$ cat src/rtl/sine_pkg.sv
// Shared constants for the 64x8 sine lookup feeding the DAC sample path.
// The table holds one full period of an unsigned offset-binary sine:
//   TABLE[k] = floor(127.5 + 127.5*sin(2*pi*k/64) + 0.5)
// The values are literal constants, so no real arithmetic is needed at elaboration.
package sine_pkg;

  localparam int unsigned SINE_ADDR_W = 6;
  localparam int unsigned SINE_DATA_W = 8;
  localparam int unsigned SINE_DEPTH  = 2 ** SINE_ADDR_W;

  typedef logic [SINE_ADDR_W-1:0] sine_addr_t;
  typedef logic [SINE_DATA_W-1:0] sine_data_t;

  // One full period, eight samples per row. Quarter points: 0 -> 128, 16 -> 255,
  // 32 -> 128, 48 -> 0. Each half-wave is mirror-symmetric about its peak.
  localparam sine_data_t SINE_TABLE [SINE_DEPTH] = '{
    // k = 0..7
    8'd128, 8'd140, 8'd152, 8'd165, 8'd176, 8'd188, 8'd198, 8'd208,
    // k = 8..15
    8'd218, 8'd226, 8'd234, 8'd240, 8'd245, 8'd250, 8'd253, 8'd254,
    // k = 16..23
    8'd255, 8'd254, 8'd253, 8'd250, 8'd245, 8'd240, 8'd234, 8'd226,
    // k = 24..31
    8'd218, 8'd208, 8'd198, 8'd188, 8'd176, 8'd165, 8'd152, 8'd140,
    // k = 32..39
    8'd128, 8'd115, 8'd103, 8'd90,  8'd79,  8'd67,  8'd57,  8'd47,
    // k = 40..47
    8'd37,  8'd29,  8'd21,  8'd15,  8'd10,  8'd5,   8'd2,   8'd1,
    // k = 48..55
    8'd0,   8'd1,   8'd2,   8'd5,   8'd10,  8'd15,  8'd21,  8'd29,
    // k = 56..63
    8'd37,  8'd47,  8'd57,  8'd67,  8'd79,  8'd90,  8'd103, 8'd115
  };

  // Single-entry accessor so every consumer reads the table the same way.
  function automatic sine_data_t sine_lookup(input sine_addr_t idx);
    return SINE_TABLE[idx];
  endfunction

endpackage : sine_pkg

$ cat src/rtl/sine_rom.sv
// Registered 64x8 sine ROM with read enable.
// A new sample is captured on each rising clka edge with ena=1; ena=0 holds the
// last sample. The 6-bit address covers the whole table, so a free-running
// upstream counter wrapping 63 -> 0 yields a continuous waveform.
module sine_rom
  import sine_pkg::*;
#(
  parameter int unsigned ADDR_W = SINE_ADDR_W,
  parameter int unsigned DATA_W = SINE_DATA_W
) (
  input  logic              clka,
  input  logic              rst_n,
  input  logic              ena,
  input  logic [ADDR_W-1:0] addra,
  output logic [DATA_W-1:0] douta
);

  logic [DATA_W-1:0] douta_d;
  logic [DATA_W-1:0] douta_q;

  // Next sample: table lookup when enabled, otherwise keep the current sample.
  always_comb begin
    // NOTE: default to the held value first so no path leaves douta_d unassigned (no latch).
    douta_d = douta_q;
    if (ena) begin
      douta_d = sine_lookup(addra);
    end
  end

  // Output register with asynchronous clear; reset wins over a same-cycle read.
  // NOTE: only the output register is reset; the table is constant logic and has no state to clear.
  always_ff @(posedge clka or negedge rst_n) begin
    if (!rst_n) begin
      // NOTE: non-blocking assignment for every flop update, so all registers sample pre-edge values.
      douta_q <= '0;
    end else begin
      douta_q <= douta_d;
    end
  end

  assign douta = douta_q;

endmodule : sine_rom

$ cat config.mk
export PLATFORM = asap7
export DESIGN_NAME = sine_rom
export DESIGN_NICKNAME = d
export VERILOG_FILES = /design/src/rtl/sine_pkg.sv /design/src/rtl/sine_rom.sv
export SDC_FILE = /design/constraint.sdc
export NUM_CORES = 1
export LEC_CHECK = 0
export BUFFER_PORTS_ARGS = -buffer_cell BUFx4_ASAP7_75t_R
export CORE_ASPECT_RATIO = 0.6
export CORE_UTILIZATION = 38
export CORNER = WC
export CTS_CLUSTER_DIAMETER = 8
export CTS_CLUSTER_SIZE = 20
export DETAILED_ROUTE_END_ITERATION = 8
export SETUP_SLACK_MARGIN = 5.0
export SYNTH_ARGS = -nofsm -noshare
export SYNTH_HDL_FRONTEND = slang
export SYNTH_SLANG_ARGS = --single-unit
$ cat constraint.sdc
# times in ps, capacitances in fF
create_clock -name clka -period 430 [get_ports clka]
set_input_delay 107.5 -clock clka [delete_from_list [all_inputs] [get_ports clka]]
set_output_delay 107.5 -clock clka [all_outputs]
set_load 2 [all_outputs]
==> summary.txt <==
Area share of the largest cell type after synthesis -> 0.178
Cell Area, Synth -> 17.0 um^2
Mapped Cells -> 149
# hold bufs at CTS -> 0
WS Path Type -> input pin to register
Area Overhead vs Synth -> 11.4%
Maximum vdd drop -> 1270 uV
Max Clk Rate -> 2.80 GHz
Post-CTS Setup Repair Bufs -> 0
Die area -> 76.4 um^2
Register Area -> 3.03 um^2
Synth top area cells -> DFFASRHQNx1, OA211x2, AO21x1
CP Capture Type -> register
# fillers -> 241
Yosys warnings -> 1
Lkg Pwr -> 0.179 uW
Pin count of the biggest net entering global routing -> 19
Drt first pass iters -> 4
Share of layout cells above drive strength 1 -> 0.409
Worst slew pin tran -> 118 ps
Period minus WS final -> 358 ps
Worst path slowest cell -> OA211x2
Largest area contributor in the netlist -> DFFASRHQNx1
HPWL Detailed -> 274 um
Startpoint types -> input pin
Register area share after synthesis -> 0.178
List of most frequent post-synthesis cells -> AO21x1, OR3x1, INVx1
Flops & latches, synth -> 8
Avg Cell Area, Syn -> 0.114 um^2
Synth unique cells -> 37
H-tree depth -> 1
Number of remaining DRC errors -> 0
Starting density of the core -> 0.407
Status -> finished, final reports clean
Period utilization -> 0.832
Worst Path Max Fanout -> 18
Synth Flop Type -> DFFASRHQNx1
Final WL -> 360 um
Setup TNS -> 0 ps
Inserted Clock Buffers -> 3
RSZ-0062 raised after global routing -> false
Root Buffer -> BUFx2
Most frequent CP cell -> OA211x2
Clock latency on the worst-skew pair -> 54 ps
Max-slew violations -> 0
Inserted Diodes -> 0
Die Ht -> 7.18 um
Routed Antenna Nets -> 0
Clock sink count -> 8
Clk pin slew, worst setup/hold paths -> 23 ps
Row cnt -> 18
Area of the multi-input gates -> 11.2 um^2
Gpl congestion -> 0.509
Iteration-0 DRC Markers -> 51
Final hold viol count -> 0
I/O Buffers -> 16
Required time worst endpoint -> 474 ps
Worst clock skew -> 0 ps
Routed len/inst -> 1.80 um
First-pass GRT wire length -> 597 um
CP cell instances -> BUFx4 > INVx2 > MAJx2 > OA211x2 > OR3x1 > OA211x2
NumNets Final -> 175
Max cap viols -> 0
Core area -> 41.7 um^2
HP Class -> input pin to asynchronous set/reset pin
Utilization after layout -> 0.454
TritonCTS clock tree -> built
Total congestion overflow -> 0
PwrDens -> 3380 mW/mm^2
Total GRT Usage -> 0.0607
Die Wd -> 10.6 um
Via/cell ratio -> 7.31
IO Count -> 17
Post_cts resized -> 0
CP Data Arrival Time -> 402 ps
Max Buffers Root-to-Sink -> 2
DR vias -> 1,461
Final setup violation count -> 0
Number of global-route vias before repair -> 1,292
Async S/R FF share, synth -> 1.00
Slew margin rel. -> 0.631
Max FFs per register -> 8
CP peak stage delay -> 53 ps
## cell families (layout without fill, tap and decap cells)
group | after synthesis | in the layout | share of synthesized area
adders and majority gates | 3 | 3 | 0.0232
xor gates and xnor gates | 4 | 4 | 0.0377
AOI/OAI and AO/OA | 48 | 48 | 0.330
buffers and inverters | 35 | 43 | 0.161
and+or+nand+nor | 50 | 50 | 0.267
other | 1 | 8 | 0.00257
DFF | 8 | 8 | 0.178
## layout make-up
| class | count | area share |
|---|---|---|
| inverters | 17 | 0.0446 |
| tie cells | 8 | 0.0185 |
| well taps | 36 | 0.0554 |
| clock buffers | 3 | 0.0115 |
| multi-input cells | 105 | 0.590 |
| repair buffers | 23 | 0.119 |
| flip-flops and latches | 8 | 0.160 |
## critical path: cells and delay by family
kind                     cells  cell delay (ps)
AND/OR/NAND/NOR              1               44
buffers and inverters        2               95
AO/OA/AOI/OAI                2              102
adder cells (fa/ha/maj)      1               52
## per-stage QoR
stage / power, uW / area [um^2] / setup slack [ps] / hold slack [ps] / std cells
6_report: 64.0 / 18.9 / 72.4 / 53.4 / 200
5_1_grt: 66.9 / 18.9 / 70.0 / 49.9 / 200
4_1_cts: 64.4 / 18.9 / 73.8 / 52.5 / 200
3_5_place_dp: 53.5 / 18.7 / 13.2 / 83.2 / 197
3_3_place_gp: 53.3 / 18.7 / 16.7 / 84.4 / 197
2_1_floorplan: 47.4 / 17.3 / 39.3 / 79.3 / 156
## placed cells by master (no fill, tap or decap), drive strengths merged, types with 5 or more instances in the layout
cell type  instances
AND2               7
AO221              5
BUF               26
AND3               5
DFFASRHQN          8
OA211             11
OR3               14
AO21              14
TIEHI              8
NAND2             10
INV               17
OA21               7
## worst paths after layout
kind | depth (start not counted) | endpoint | slack, ps | start
hold reg to reg | 1 | douta[6] | 84 | douta[6]
min in group clka | 2 | douta[6] | 84 | ena
setup / recovery | 6 | douta[4] | 72 | addra[0]
max in group asynchronous | 1 | douta[2] | 362 | rst_n
setup reg to reg | 2 | douta[1] | 251 | douta[1]
hold / removal | 1 | douta[6] | 53 | rst_n
## where the power goes
group / internal (uW) / switching [uW] / total, uW
sequential: 17.8 / 1.19 / 19.0
clock: 5.53 / 5.31 / 10.8
combinational: 17.6 / 16.4 / 34.2
## layer usage
metal	global-route usage	wire [um]	share of wire
M4	0.0197	28	0.078
M7	0	0	0
M2	0.156	162	0.45
M6	0	0	0
M5	0.0110	9	0.025
M3	0.109	160	0.44
Power figures use the tool's default switching activity.
